**config.mk**
```make
export PLATFORM = asap7
export DESIGN_NAME = controlador_movimento
export DESIGN_NICKNAME = d
export VERILOG_FILES = /design/src/rtl/movimento_pkg.sv /design/src/rtl/sincroniza_entradas.sv /design/src/rtl/controlador_movimento.sv
export SDC_FILE = /design/constraint.sdc
export NUM_CORES = 1
export LEC_CHECK = 0
export BUFFER_PORTS_ARGS = -buffer_cell BUFx2_ASAP7_75t_R
export CAP_MARGIN = 20
export CORE_MARGIN = 1
export CORE_UTILIZATION = 40
export CORNER = BC
export CTS_CLUSTER_DIAMETER = 5
export CTS_CLUSTER_SIZE = 16
export DETAILED_ROUTE_END_ITERATION = 16
export HOLD_SLACK_MARGIN = 2.0
export PLACE_DENSITY_LB_ADDON = 0.25
export SLEW_MARGIN = 15
export SYNTH_ARGS = -nofsm -noshare
export SYNTH_HDL_FRONTEND = slang
export SYNTH_HIERARCHICAL = 1
export SYNTH_MINIMUM_KEEP_SIZE = 0
export SYNTH_SLANG_ARGS = --single-unit
```
**constraint.sdc**
```tcl
# times in ps, capacitances in fF
create_clock -name clk -period 525 [get_ports clk]
set_input_delay 52.5 -clock clk [delete_from_list [all_inputs] [get_ports clk]]
set_output_delay 52.5 -clock clk [all_outputs]
set_load 0.5 [all_outputs]
```
**src/rtl/movimento_pkg.sv**
```systemverilog
// Shared types and constants for the on-screen object motion path.
// Also imported by the drawing and collision blocks.
package movimento_pkg;

  typedef enum logic [1:0] {
    IDLE   = 2'd0,
    CALC   = 2'd1,
    COMMIT = 2'd2
  } estado_t;

  localparam logic MODO_MANUAL = 1'b0;
  localparam logic MODO_QUICA  = 1'b1;

  localparam int H_RES_PADRAO    = 640;
  localparam int V_RES_PADRAO    = 480;
  localparam int OBJ_SIZE_PADRAO = 50;

  localparam logic [3:0] PASSO_00 = 4'd1;
  localparam logic [3:0] PASSO_01 = 4'd2;
  localparam logic [3:0] PASSO_10 = 4'd4;
  localparam logic [3:0] PASSO_11 = 4'd8;

  function automatic logic [3:0] passo(input logic [1:0] sel);
    logic [3:0] p;
    p = PASSO_00;
    unique case (sel)
      2'b00: p = PASSO_00;
      2'b01: p = PASSO_01;
      2'b10: p = PASSO_10;
      2'b11: p = PASSO_11;
    endcase
    return p;
  endfunction

endpackage

```
**src/rtl/sincroniza_entradas.sv**
```systemverilog
// Multi-stage synchronizer for asynchronous board inputs.
// Resets every stage to the inactive level of each bit.
module sincroniza_entradas #(
  parameter int         STAGES  = 2,
  parameter int         W       = 7,
  parameter logic [W-1:0] RST_VAL = '0
) (
  input  logic         clk,
  input  logic         rst_n,
  input  logic [W-1:0] d_i,
  output logic [W-1:0] q_o
);

  logic [W-1:0] sync_q [STAGES];

  always_ff @(posedge clk or negedge rst_n) begin
    if (!rst_n) begin
      for (int i = 0; i < STAGES; i++) sync_q[i] <= RST_VAL;
    end else begin
      sync_q[0] <= d_i;
      for (int i = 1; i < STAGES; i++) sync_q[i] <= sync_q[i-1];
    end
  end

  assign q_o = sync_q[STAGES-1];

endmodule

```
**src/rtl/controlador_movimento.sv**
```systemverilog
// Frame-synchronous object position controller (manual keys or bounce).
// New position is committed once per frame during vertical blanking.
module controlador_movimento
  import movimento_pkg::*;
#(
  parameter int H_RES       = H_RES_PADRAO,
  parameter int V_RES       = V_RES_PADRAO,
  parameter int OBJ_SIZE    = OBJ_SIZE_PADRAO,
  parameter int X_INIT      = 150,
  parameter int Y_INIT      = 150,
  parameter int SYNC_STAGES = 2
) (
  input  logic       clk,
  input  logic       reset_n,
  input  logic       frame_tick,
  input  logic [3:0] KEY,
  input  logic [2:0] SW,
  output logic [9:0] pos_x,
  output logic [8:0] pos_y,
  output logic       update_done,
  output logic       bouncing
);

  localparam logic signed [10:0] X_MAX = 11'(H_RES - OBJ_SIZE);
  localparam logic signed [10:0] Y_MAX = 11'(V_RES - OBJ_SIZE);

  logic [6:0] sync_c;
  logic [3:0] key_s;
  logic [2:0] sw_s;

  sincroniza_entradas #(
    .STAGES (SYNC_STAGES),
    .W      (7),
    .RST_VAL({3'b000, 4'hF})
  ) u_sync (
    .clk  (clk),
    .rst_n(reset_n),
    .d_i  ({SW, KEY}),
    .q_o  (sync_c)
  );

  assign key_s = sync_c[3:0];
  assign sw_s  = sync_c[6:4];

  estado_t    state_q;
  logic [9:0] pos_x_q;
  logic [8:0] pos_y_q;
  logic       upd_q;
  logic       bounce_q;
  logic       dir_x_neg_q;
  logic       dir_y_neg_q;

  logic signed [10:0] step_c;
  logic signed [10:0] dx_c;
  logic signed [10:0] dy_c;
  logic signed [10:0] cand_x_c;
  logic signed [10:0] cand_y_c;
  logic [9:0]         pos_x_d;
  logic [8:0]         pos_y_d;
  logic               hit_x_c;
  logic               hit_y_c;
  logic               right_c;
  logic               left_c;
  logic               up_c;
  logic               down_c;

  always_comb begin
    step_c  = signed'({7'd0, passo(sw_s[2:1])});
    right_c = ~key_s[0];
    left_c  = ~key_s[1];
    up_c    = ~key_s[2];
    down_c  = ~key_s[3];
    dx_c    = '0;
    dy_c    = '0;
    if (bounce_q == MODO_QUICA) begin
      dx_c = dir_x_neg_q ? -step_c : step_c;
      dy_c = dir_y_neg_q ? -step_c : step_c;
    end else begin
      if (right_c && !left_c) dx_c = step_c;
      if (left_c && !right_c) dx_c = -step_c;
      if (down_c && !up_c)    dy_c = step_c;
      if (up_c && !down_c)    dy_c = -step_c;
    end
    cand_x_c = signed'({1'b0, pos_x_q}) + dx_c;
    cand_y_c = signed'({2'b00, pos_y_q}) + dy_c;

    // Reaching a limit exactly also counts as a hit so bounce reflects there.
    hit_x_c = 1'b1;
    pos_x_d = '0;
    if (cand_x_c <= 0)          pos_x_d = '0;
    else if (cand_x_c >= X_MAX) pos_x_d = X_MAX[9:0];
    else begin
      pos_x_d = cand_x_c[9:0];
      hit_x_c = 1'b0;
    end

    hit_y_c = 1'b1;
    pos_y_d = '0;
    if (cand_y_c <= 0)          pos_y_d = '0;
    else if (cand_y_c >= Y_MAX) pos_y_d = Y_MAX[8:0];
    else begin
      pos_y_d = cand_y_c[8:0];
      hit_y_c = 1'b0;
    end
  end

  always_ff @(posedge clk or negedge reset_n) begin
    if (!reset_n) begin
      state_q     <= IDLE;
      pos_x_q     <= 10'(X_INIT);
      pos_y_q     <= 9'(Y_INIT);
      upd_q       <= 1'b0;
      bounce_q    <= MODO_MANUAL;
      dir_x_neg_q <= 1'b0;
      dir_y_neg_q <= 1'b0;
    end else begin
      upd_q <= 1'b0;
      unique case (state_q)
        IDLE: begin
          if (frame_tick) begin
            bounce_q <= sw_s[0];
            state_q  <= CALC;
          end
        end
        CALC: begin
          pos_x_q <= pos_x_d;
          pos_y_q <= pos_y_d;
          upd_q   <= 1'b1;
          if (bounce_q == MODO_QUICA) begin
            if (hit_x_c) dir_x_neg_q <= ~dir_x_neg_q;
            if (hit_y_c) dir_y_neg_q <= ~dir_y_neg_q;
          end
          state_q <= COMMIT;
        end
        COMMIT: state_q <= IDLE;
        default: state_q <= IDLE;
      endcase
    end
  end

  assign pos_x       = pos_x_q;
  assign pos_y       = pos_y_q;
  assign update_done = upd_q;
  assign bouncing    = bounce_q;

endmodule

```
==> impl_metrics.tcl, run 1 <==
set metrics [dict create \
    worst_slack_ps 103 \
    die_y_um 13.1 \
    reg2regPathDepth 14 \
    synth_flop_cell "DFFASRHQNx1" \
    timing.fmax_mhz 2370 \
    root_buffer "BUFx4" \
    holdPathEnd "u_sync/sync_q[7]" \
    worstPathCellList "NAND2x2 -> OR3x1 -> NAND3x1 -> FAx1 -> OR2x2 -> AO31x2 -> AOI211x1 -> NOR2x2 -> AO22x1 -> XNOR2x1 -> AND2x2 -> OA21x2 -> AND5x1 -> AO221x2" \
    hold_start "KEY[0]" \
    h-tree-depth 2 \
    drive_gt1_share_pct 35.0 \
    cts_tree "done" \
    cap_violations 0 \
    status "complete, no violations" \
    viasPerCell 6.82 \
    path_max_fanout 20 \
    crit_type "register to register" \
    first_pass_iters 3 \
    reg2reg_from "bouncing" \
    cp-end-kind "register" \
    tns_ps 0 \
    final_area_um2 53.8 \
    core-area_um2 119 \
    die_w_um 13.1 \
    worst-r2r-setup-slack_ps 103 \
    worstPathRequired_ps 554 \
    synthToLayoutAreaGrowth_pct 9.28 \
    syn_inst 372 \
    fin_crit_sh_pct 80.4 \
    timing.hold.ws_ps 6.89 \
    critPathMaxStageDelay_ps 96 \
    clk_latency_ps 43 \
    rsz0062_at_grt "no" \
    whs_path_depth 1 \
    place_congestion 0.549 \
    drt-initial-drc-count 79 \
    p_leak_nw 28.3 \
    initial_core_util_pct 41.3 \
    worstMarginPinSlew_ps 186 \
    grt_pass1_wl_mm 1.45 \
    grt_pass1_vias 3093 \
    ys_async_sr_fraction_pct 100 \
    place_hpwl_um 700 \
    vdd_drop_max_mv 6.40 \
    overflow 0 \
    hold_viol_final 0 \
    fin_crit_ps 422 \
    finalSetupViolCount 0 \
    clk_path_buf_depth 2 \
    crit_path_start_kind "register" \
    post_cts_resized 0 \
    drc 0 \
    yosysSeqAreaShare_pct 30.1 \
    slew_viol_final 0 \
    syn_area_um2 49.2 \
    numClockSinks 39 \
    grt_max_degree 40 \
    vias 3410 \
    drtAntennaViolNets 0 \
    avgSynthCellArea_um2 0.132 \
    holdBufCountCts 0 \
    powerDensity_mw_per_mm2 14000 \
    placed_area_um2 52.9 \
    ys_seq_elements 39 \
    io_buffers 30 \
    postCtsSetupBuffers 0 \
    row_count 40 \
    ys_warn_count 33 \
    die-area_um2 171 \
    cts_buffers 5 \
    ios 31 \
    routedWlPerCell_um 1.80 \
    wl_um 898 \
    clk_pin_slew_worst_paths_ps 18 \
    grt_use_total_pct 6.57 \
    final_core_util_pct 45.2 \
    min_path_type "input pin to register" \
    relSlewSlack_pct 41.8 \
    final.setup_skew_ps 2.73 \
    critPathSlowestCell "DFFASRHQNx1" \
    place_ws_ps 108 \
    fin_nets 431 \
    r2r_end "pos_y[4]" \
    ys_types 48 \
    worstPathArrival_ps 451 \
    diodes 0 \
]
-- power by group --
group	internal, W	switching [W]	total [W]
registers	0.000140	0.0000533	0.000193
logic	0.000249	0.000239	0.000488
clock network	0.0000354	0.0000387	0.0000741
total	0.000424	0.000331	0.000755
-- per-layer routing --
metal / wire (µm) / global-route usage (%) / part of all wire [%] / up-vias
M5: 18 / 1.25 / 2.0 / 0
M7: 0 / 0 / 0 / -
M1: - / - / - / 1323
M4: 66 / 2.23 / 7.3 / 22
M2: 363 / 15.0 / 40 / 1926
M6: 0 / 0 / 0 / 0
M3: 449 / 13.5 / 50 / 139
-- layout by cell type, fill, tap and decap left out, types with 3 or more instances in the layout --
master and count:
AND2x2 18, AND3x1 14, AND4x1 9, AND5x1 4
AO21x1 24, AO221x1 6, AO22x1 10, AO31x2 7
AO32x1 3, AOI211x1 7, AOI21x1 5, BUFx2 31
BUFx4 5, DFFASRHQNx1 39, INVx1 33, INVx3 15
MAJx2 3, NAND2x1 17, NOR2x1 15, NOR3x1 3
OA21x2 17, OAI21x1 7, OR2x2 13, OR3x1 22
OR4x1 3, OR5x1 3, TIEHIx1 39, XNOR2x1 4
XNOR2x2 19
-- synth_stat cells (2+ instances only) --
cell type | count | area share, %
FAx1 | 2 | 0.83
AND3x1 | 14 | 2.5
BUFx6f | 5 | 1.5
AOI211x1 | 7 | 2.5
NOR2x2 | 2 | 0.59
INVx3 | 15 | 2.2
INVx1 | 33 | 2.9
AO22x2 | 2 | 0.59
OR2x2 | 13 | 2.3
AND2x2 | 18 | 3.2
AND4x1 | 9 | 1.9
AOI22x1 | 2 | 0.59
NOR2x1 | 15 | 2.7
OR4x1 | 3 | 0.62
DFFASRHQNx1 | 39 | 30
AO21x1 | 24 | 4.3
TIEHIx1 | 2 | 0.18
OR5x1 | 3 | 0.71
NOR3x1 | 3 | 0.98
MAJx2 | 3 | 0.80
OA211x2 | 2 | 0.47
AO21x2 | 2 | 0.41
NAND2x1 | 17 | 3.0
OAI21x1 | 7 | 1.7
AO22x1 | 10 | 2.7
AOI21x1 | 5 | 1.2
BUFx2 | 17 | 2.5
OR3x1 | 22 | 3.9
AO31x2 | 7 | 3.3
AO221x1 | 6 | 1.8
BUFx3 | 4 | 0.71
XNOR2x1 | 4 | 1.4
XNOR2x2 | 19 | 6.2
OA21x2 | 17 | 3.5
AND5x1 | 4 | 0.95
AO32x1 | 3 | 0.71
-- per-stage QoR --
stage | power [W] | std cells
after floorplan | 0.000630 | 409
after global placement | 0.000681 | 492
after detailed placement | 0.000684 | 492
after CTS | 0.000758 | 500
after global routing | 0.000785 | 500
final | 0.000755 | 500
-- sequential cells by signal, indices dropped and copies added, names as in the netlist --
signal and cells:
pos_x 10, pos_y 9, u_sync/q_o 7, u_sync/sync_q 7
state_q 2, bouncing 1, dir_x_neg_q 1, dir_y_neg_q 1
update_done 1
-- cell families (layout without fill, tap and decap cells) --
logic type,count (synthesis),after routing,synth area share (%)
simple gates,127,127,24.5
compound gates,99,99,25.5
buf+inv,76,87,10.2
flops,39,39,30.1
xor+xnor,24,24,7.94
fa+ha+maj,5,5,1.63
other cells,2,39,0.178
-- how the worst max path moves through the flow --
stage,slack (ps),start,endpoint
after floorplan,138,u_sync/q_o[5],pos_y[4]
after global placement,113,bouncing,pos_y[4]
after detailed placement,108,bouncing,pos_y[4]
after CTS,105,bouncing,pos_y[4]
after global routing,88,bouncing,pos_y[4]
final,103,bouncing,pos_y[4]
-- worst max-delay path, delay by kind of cell, from the launching register on --
kind            cells  cell delay, ps
compound gates      5             106
xor+xnor            1              18
fa+ha+maj           1              28
flops               1              96
simple gates        7             158
-- cell type report --
cell class / instances / area (µm²)
fill: 634 / 65.2
tie: 39 / 1.71
tap: 80 / 2.33
timing repair buffer: 30 / 2.19
clock buffer: 7 / 0.758
inverter: 49 / 2.60
clock inverter: 1 / 0.102
sequential: 39 / 14.8
multi-input combinational: 255 / 29.3
Note: power is estimated with default switching activity, not from simulation.
==> run 2: changes to the inputs <==
Clock period 525 ps to 420 ps, I/O delays scaled along.
==> run 2 against run 1 <==
Sequential cell count stayed put. Largest power group unchanged. Utilization is 0.69 points higher. Combinational power is 26% higher.
==> impl_metrics.tcl, run 2 (same netlist as run 1, synthesis figures left out) <==
set metrics [dict create \
    place_congestion 0.552 \
    grt_max_degree 40 \
    routedWlPerCell_um 1.79 \
    crit_path_start_kind "register" \
    die_w_um 13.1 \
    grt_pass1_vias 3140 \
    row_count 40 \
    status "complete, no violations" \
    cts_buffers 5 \
    min_path_type "input pin to register" \
    clk_latency_ps 43 \
    core-area_um2 119 \
    die_y_um 13.1 \
    vdd_drop_max_mv 7.61 \
    final_core_util_pct 45.9 \
    critPathMaxStageDelay_ps 47 \
    rsz0062_at_grt "no" \
    route.m4.wl_um 66 \
    viasPerCell 6.80 \
    clk_pin_slew_worst_paths_ps 20 \
    first_pass_iters 3 \
    internal_power_w 0.000537 \
    critPathSlowestCell "DFFASRHQNx1" \
    die-area_um2 171 \
    worst_slack_ps 31.0 \
    worstPathRequired_ps 448 \
    finalSetupViolCount 0 \
    initial_core_util_pct 41.3 \
    cp-end-kind "register" \
    final_area_um2 54.6 \
    cts_tree "done" \
    numClockSinks 39 \
    worstPathArrival_ps 417 \
    vias 3470 \
    cap_violations 0 \
    overflow 0 \
    fin_crit_sh_pct 92.6 \
    p_sw_share_pct 43.6 \
    p_sw_w 0.000415 \
    relSlewSlack_pct 54.1 \
    largest_register_ffs 10 \
    h-tree-depth 2 \
    worstPathCellList "INVx3 -> INVx1 -> OR4x1 -> NAND3x1 -> FAx1 -> OR2x2 -> AO31x2 -> AOI211x1 -> NOR2x2 -> AO22x1 -> XNOR2x1 -> AND2x2 -> OA21x2 -> AND5x1 -> AO221x2" \
    synthToLayoutAreaGrowth_pct 10.9 \
    final.setup_skew_ps 3.46 \
    finalPower_w 0.000951 \
    placed_area_um2 53.2 \
    postCtsSetupBuffers 0 \
    fin_crit_ps 389 \
    timing.fmax_mhz 2570 \
    grt_pass1_wl_mm 1.50 \
    drc 0 \
    comb_power_share_pct 64.8 \
    root_buffer "BUFx4" \
    ios 31 \
    grt_use_total_pct 6.72 \
    powerDensity_mw_per_mm2 17400 \
    seqPwrFrac_pct 24.9 \
    clk_path_buf_depth 2 \
    p_leak_nw 28.9 \
    tns_ps 0 \
    m2_length_um 376 \
    final_cell_mix "DFFASRHQNx1 (39), TIEHIx1 (39), BUFx2 (38)" \
    drive_gt1_share_pct 36.5 \
    crit_type "register to register" \
    wl_m3_um 458 \
    clockPowerShare_pct 10.2 \
    post_cts_resized 0 \
    wl_um 913 \
    worstMarginPinSlew_ps 147 \
    slew_viol_final 0 \
    place_hpwl_um 701 \
    place_ws_ps 36.3 \
    diodes 0 \
    io_buffers 30 \
    drt-initial-drc-count 68 \
    fin_nets 441 \
    path_max_fanout 10 \
    drtAntennaViolNets 0 \
    nFillCells 640 \
    hold_viol_final 0 \
]
==> run 2: cell count changes in the layout (fill, tap and decap cells not counted) <==
cell	before	now
BUFx12	0	1
BUFx2	31	38
BUFx3	0	3
BUFx8	1	0
INVx4	0	1
INVx5	1	0
==> run 2: final timing paths <==
| check | startpoint | end | slack (ps) | cells past startpoint |
|---|---|---|---|---|
| min reg2reg | u_sync/sync_q[9] | u_sync/q_o[2] | 34 | 1 |
| max | u_sync/q_o[5] | pos_y[4] | 31 | 15 |
| min | KEY[0] | u_sync/sync_q[7] | 8 | 2 |
| max in group asynchronous | reset_n | pos_y[4] | 332 | 1 |
| min in group asynchronous | reset_n | pos_x[3] | 25 | 1 |
| max reg2reg | u_sync/q_o[5] | pos_y[4] | 31 | 15 |
==> run 2: power groups by stage <==
stage / Sequential, W / Combinational, W / Clock (W)
3_3_place_gp: 0.000240 / 0.000613 / 0
2_1_floorplan: 0.000211 / 0.000577 / 0
5_1_grt: 0.000241 / 0.000645 / 0.000103
4_1_cts: 0.000237 / 0.000618 / 0.0000995
6_report: 0.000237 / 0.000617 / 0.0000974
3_5_place_dp: 0.000240 / 0.000615 / 0
==> run 2: area by class of cell <==
type | count | area (µm²) | share of cell area [%]
multi-input combinational | 255 | 29.3 | 53.7
sequential | 39 | 14.8 | 27.1
timing repair buffer | 40 | 2.96 | 5.42
inverter | 49 | 2.60 | 4.76
tap | 80 | 2.33 | 4.27
tie | 39 | 1.71 | 3.13
clock buffer | 7 | 0.816 | 1.50
clock inverter | 1 | 0.0875 | 0.160
==> run 2: through the flow <==
step,instances,hold WS [ps]
2_1_floorplan,409,16.2
3_5_place_dp,495,34.6
5_1_grt,510,5.96
6_report,510,7.56
4_1_cts,510,7.63
3_3_place_gp,495,34.4
==> run 2: layer usage <==
metal,up-vias,GRT usage (%),part of all wire [%]
M1,1343,-,-
M2,1971,16.3,41
M3,139,13.7,50
M4,17,1.75,7.2
M5,0,0.905,1.1
M6,0,0,0
M7,-,0,0
==> run 2: repair_timing <==
item                                    CTS  global route
endpoints found under the setup margin    0             0
hold endpoints to repair                  7             0
hold buffers                              7             0
==> run 2: critical path, delay by kind of cell, from the launching register on <==
kind	cells	cell delay, ps
AND/OR/NAND/NOR	6	150
AO/OA/AOI/OAI	5	104
flip-flops	1	47
buffers and inverters	2	33
adder cells (fa/ha/maj)	1	26
XOR/XNOR	1	13
==> run 3: changes to the inputs <==
Settings changed: ABC_AREA set to 1, SETUP_SLACK_MARGIN set to 50.0.
==> run 3 against run 2 <==
Global-route usage rose by 0.079 points. Routed wire length rose by 16%. Area after synthesis rose by 20%. Clock skew fell by 0.99 ps. Critical path type unchanged.
==> impl_metrics.tcl, run 3 <==
set metrics [dict create \
    synth_compound_area_share_pct 24.9 \
    hold_viol_final 0 \
    finalPower_w 0.00145 \
    worstPathArrival_ps 381 \
    numClockSinks 39 \
    h-tree-depth 2 \
    syn_inst 476 \
    powerDensity_mw_per_mm2 21700 \
    internal_power_w 0.000663 \
    synthTopCellsByArea "DFFASRHQNx1 (25%), OAI21x1 (10%), AOI21x1 (8.7%), NAND2x1 (8.6%), NOR2x1 (6.7%)" \
    grt_pass1_wl_mm 1.76 \
    p_sw_w 0.000789 \
    synthMostInstantiatedCell "INVx1" \
    ys_types 35 \
    fin_crit_ps 354 \
    ys_warn_count 33 \
    cp.depth 17 \
    cts_buffers 5 \
    finalSetupViolCount 0 \
    die_w_um 14.1 \
    ys_seq_elements 39 \
    grt_pass1_vias 3611 \
    whs_path_depth 2 \
    ys_async_sr_fraction_pct 100 \
    cts_tree "done" \
    wl_mm 1.06 \
    place_hpwl_um 908 \
    path_max_fanout 9 \
    timing.fmax_mhz 2830 \
    rsz0062_at_grt "no" \
    synth_commonest_cells "INVx1 (65), NAND2x1 (58), OAI21x1 (51), NOR2x1 (45), AOI21x1 (44)" \
    final.setup_skew_ps 2.47 \
    synthAdderAreaFrac_pct 0.694 \
    initial_core_util_pct 40.9 \
    drtAntennaViolNets 0 \
    io_buffers 30 \
    largest_register_ffs 10 \
    diodes 0 \
    tns_ps 0 \
    synthToLayoutAreaGrowth_pct 13.8 \
    yosys.area.top_type "DFFASRHQNx1" \
    relSlewSlack_pct 53.8 \
    routedWlPerCell_um 1.64 \
    overflow 0 \
    p_sw_share_pct 54.3 \
    clk_pin_slew_worst_paths_ps 16 \
    synth_flop_cell "DFFASRHQNx1" \
    cap_violations 0 \
    critPathMaxStageDelay_ps 47 \
    cp_num_buf_inv 5 \
    reg2regPathDepth 17 \
    dp_cells 620 \
    seqPwrFrac_pct 15.6 \
    drt-initial-drc-count 40 \
    multiInputGateArea_um2 37.8 \
    synth_comb_area_leader "simple AND/OR/NAND/NOR gates" \
    root_buffer "BUFx4" \
    final_cell_mix "INVx1 (65), NAND2x1 (57), OAI21x1 (51)" \
    nFillCells 795 \
    comb_power_share_pct 77.7 \
    worstPathCellList "INVx3 -> INVx1 -> OAI21x1 -> NAND2x2 -> BUFx4f -> NAND2x2 -> NAND2x2 -> INVx3 -> NAND3x2 -> NOR2x2 -> NAND3x2 -> INVx1 -> OAI21x1 -> NAND2x2 -> NOR2x2 -> OAI21x1 -> OAI22x1" \
    synth_xor_area_share_pct 6.86 \
    viasPerCell 6.13 \
    first_pass_iters 2 \
    fin_nets 571 \
    worstPathRequired_ps 447 \
    layout_commonest_cell "INVx1" \
    place_congestion 0.524 \
    row_count 44 \
    timing.critical_path.mode_cell "NAND2x2" \
    core-area_um2 144 \
    avgSynthCellArea_um2 0.124 \
    drive_gt1_share_pct 29.1 \
    grt_use_total_pct 6.80 \
    synth_top_area_share_pct 25.1 \
    cp-end-kind "register" \
    seq_area_um2 14.8 \
    die_y_um 14.1 \
    syn_area_um2 58.8 \
    min_path_type "input pin to register" \
    ios 31 \
    synthSimpleGateAreaFrac_pct 31.5 \
    die-area_um2 200 \
    vdd_drop_max_mv 3.86 \
    grt_max_degree 40 \
    clockPowerShare_pct 6.7 \
    yosysSeqAreaShare_pct 25.1 \
    clk_path_buf_depth 2 \
    status "complete, no violations" \
    crit_type "register to register" \
    crit_path_start_kind "register" \
    final_cells 648 \
    vias 3974 \
    drc 0 \
    slew_viol_final 0 \
    clk_latency_ps 41 \
    p_leak_nw 36.2 \
    fin_crit_sh_pct 84.2 \
    worstMarginPinSlew_ps 148 \
    crit_family "simple AND/OR/NAND/NOR gates" \
    critPathSlowestCell "DFFASRHQNx1" \
]
run 3: cell types whose count changed in the layout (fill, tap and decap cells not counted), moves of 15 or more:
cell | previous run | this run
INVx1 | 33 | 65
OAI21x1 | 7 | 51
NOR2x1 | 15 | 44
XOR2x2 | 1 | 20
XNOR2x2 | 19 | 3
NAND2x1 | 17 | 57
NAND2x2 | 1 | 16
AOI21x1 | 5 | 44
OR3x1 | 22 | 0
run 3: logic make-up after synthesis:
group           Yosys count
simple gates            174
xor+xnor                 25
buf+inv                 109
flops                    39
other cells               2
compound gates          125
fa+ha+maj                 2
run 3: worst paths after layout:
| path | startpoint | end | slack, ps |
|---|---|---|---|
| max reg2reg | u_sync/q_o[0] | pos_x[2] | 66 |
| min in group asynchronous | reset_n | u_sync/sync_q[12] | 25 |
| min reg2reg | u_sync/sync_q[11] | u_sync/q_o[4] | 34 |
| max | u_sync/q_o[0] | pos_x[2] | 66 |
| min | KEY[1] | u_sync/sync_q[8] | 10 |
| max in group asynchronous | reset_n | pos_x[1] | 332 |
run 3: timing repair:
item,in CTS,in global routing
setup buffers,2,11
hold buffers,7,0
setup endpoints to repair,18,13
hold endpoints to repair,7,0
gates resized for setup,2,2
pin swaps,1,7
run 3: worst reg2reg max path: cells and delay by family (launching register included):
family,cells,stage delay [ps]
AND/OR/NAND/NOR,8,134
AO/OA/AOI/OAI,4,82
flip-flops,1,47
buffers and inverters,5,77
run 3: per-layer routing:
| metal | vias to the layer above | global-route usage (%) | routed length [µm] |
|---|---|---|---|
| M1 | 1605 | - | - |
| M2 | 2201 | 17.9 | 474 |
| M3 | 148 | 12.9 | 503 |
| M5 | 0 | 0.803 | 15 |
| M7 | - | 0 | 0 |
| M4 | 20 | 1.36 | 69 |
| M6 | 0 | 0 | 0 |
run 3: through the flow:
step / worst slack (ps) / hold slack, ps / utilization (%) / area (µm²)
after floorplan: 52.6 / 16.2 / - / 60.4
after global placement: 40.1 / 34.4 / 44.6 / 64.1
after detailed placement: 32.1 / 34.7 / 44.6 / 64.1
after CTS: 50.2 / 9.82 / 45.8 / 65.8
after global routing: 49.3 / 8.14 / 46.6 / 66.9
final: 66.3 / 9.98 / 46.6 / 66.9
run 3: final cells by class:
cell class              count  share of cell area (%)
well taps                  88                    3.83
repair buffers             52                    6.03
tie cells                  39                    2.55
multi-input cells         326                    56.5
inverters                  96                    7.56
clock buffers               8                    1.39
flip-flops and latches     39                    22.1
run 3: power groups by stage:
stage	combinational (W)	sequential (W)	clock, W
3_3_place_gp	0.00110	0.000233	0
3_5_place_dp	0.00111	0.000233	0
6_report	0.00113	0.000227	0.0000965
4_1_cts	0.00112	0.000228	0.0000980
2_1_floorplan	0.00100	0.000221	0
5_1_grt	0.00118	0.000230	0.000102
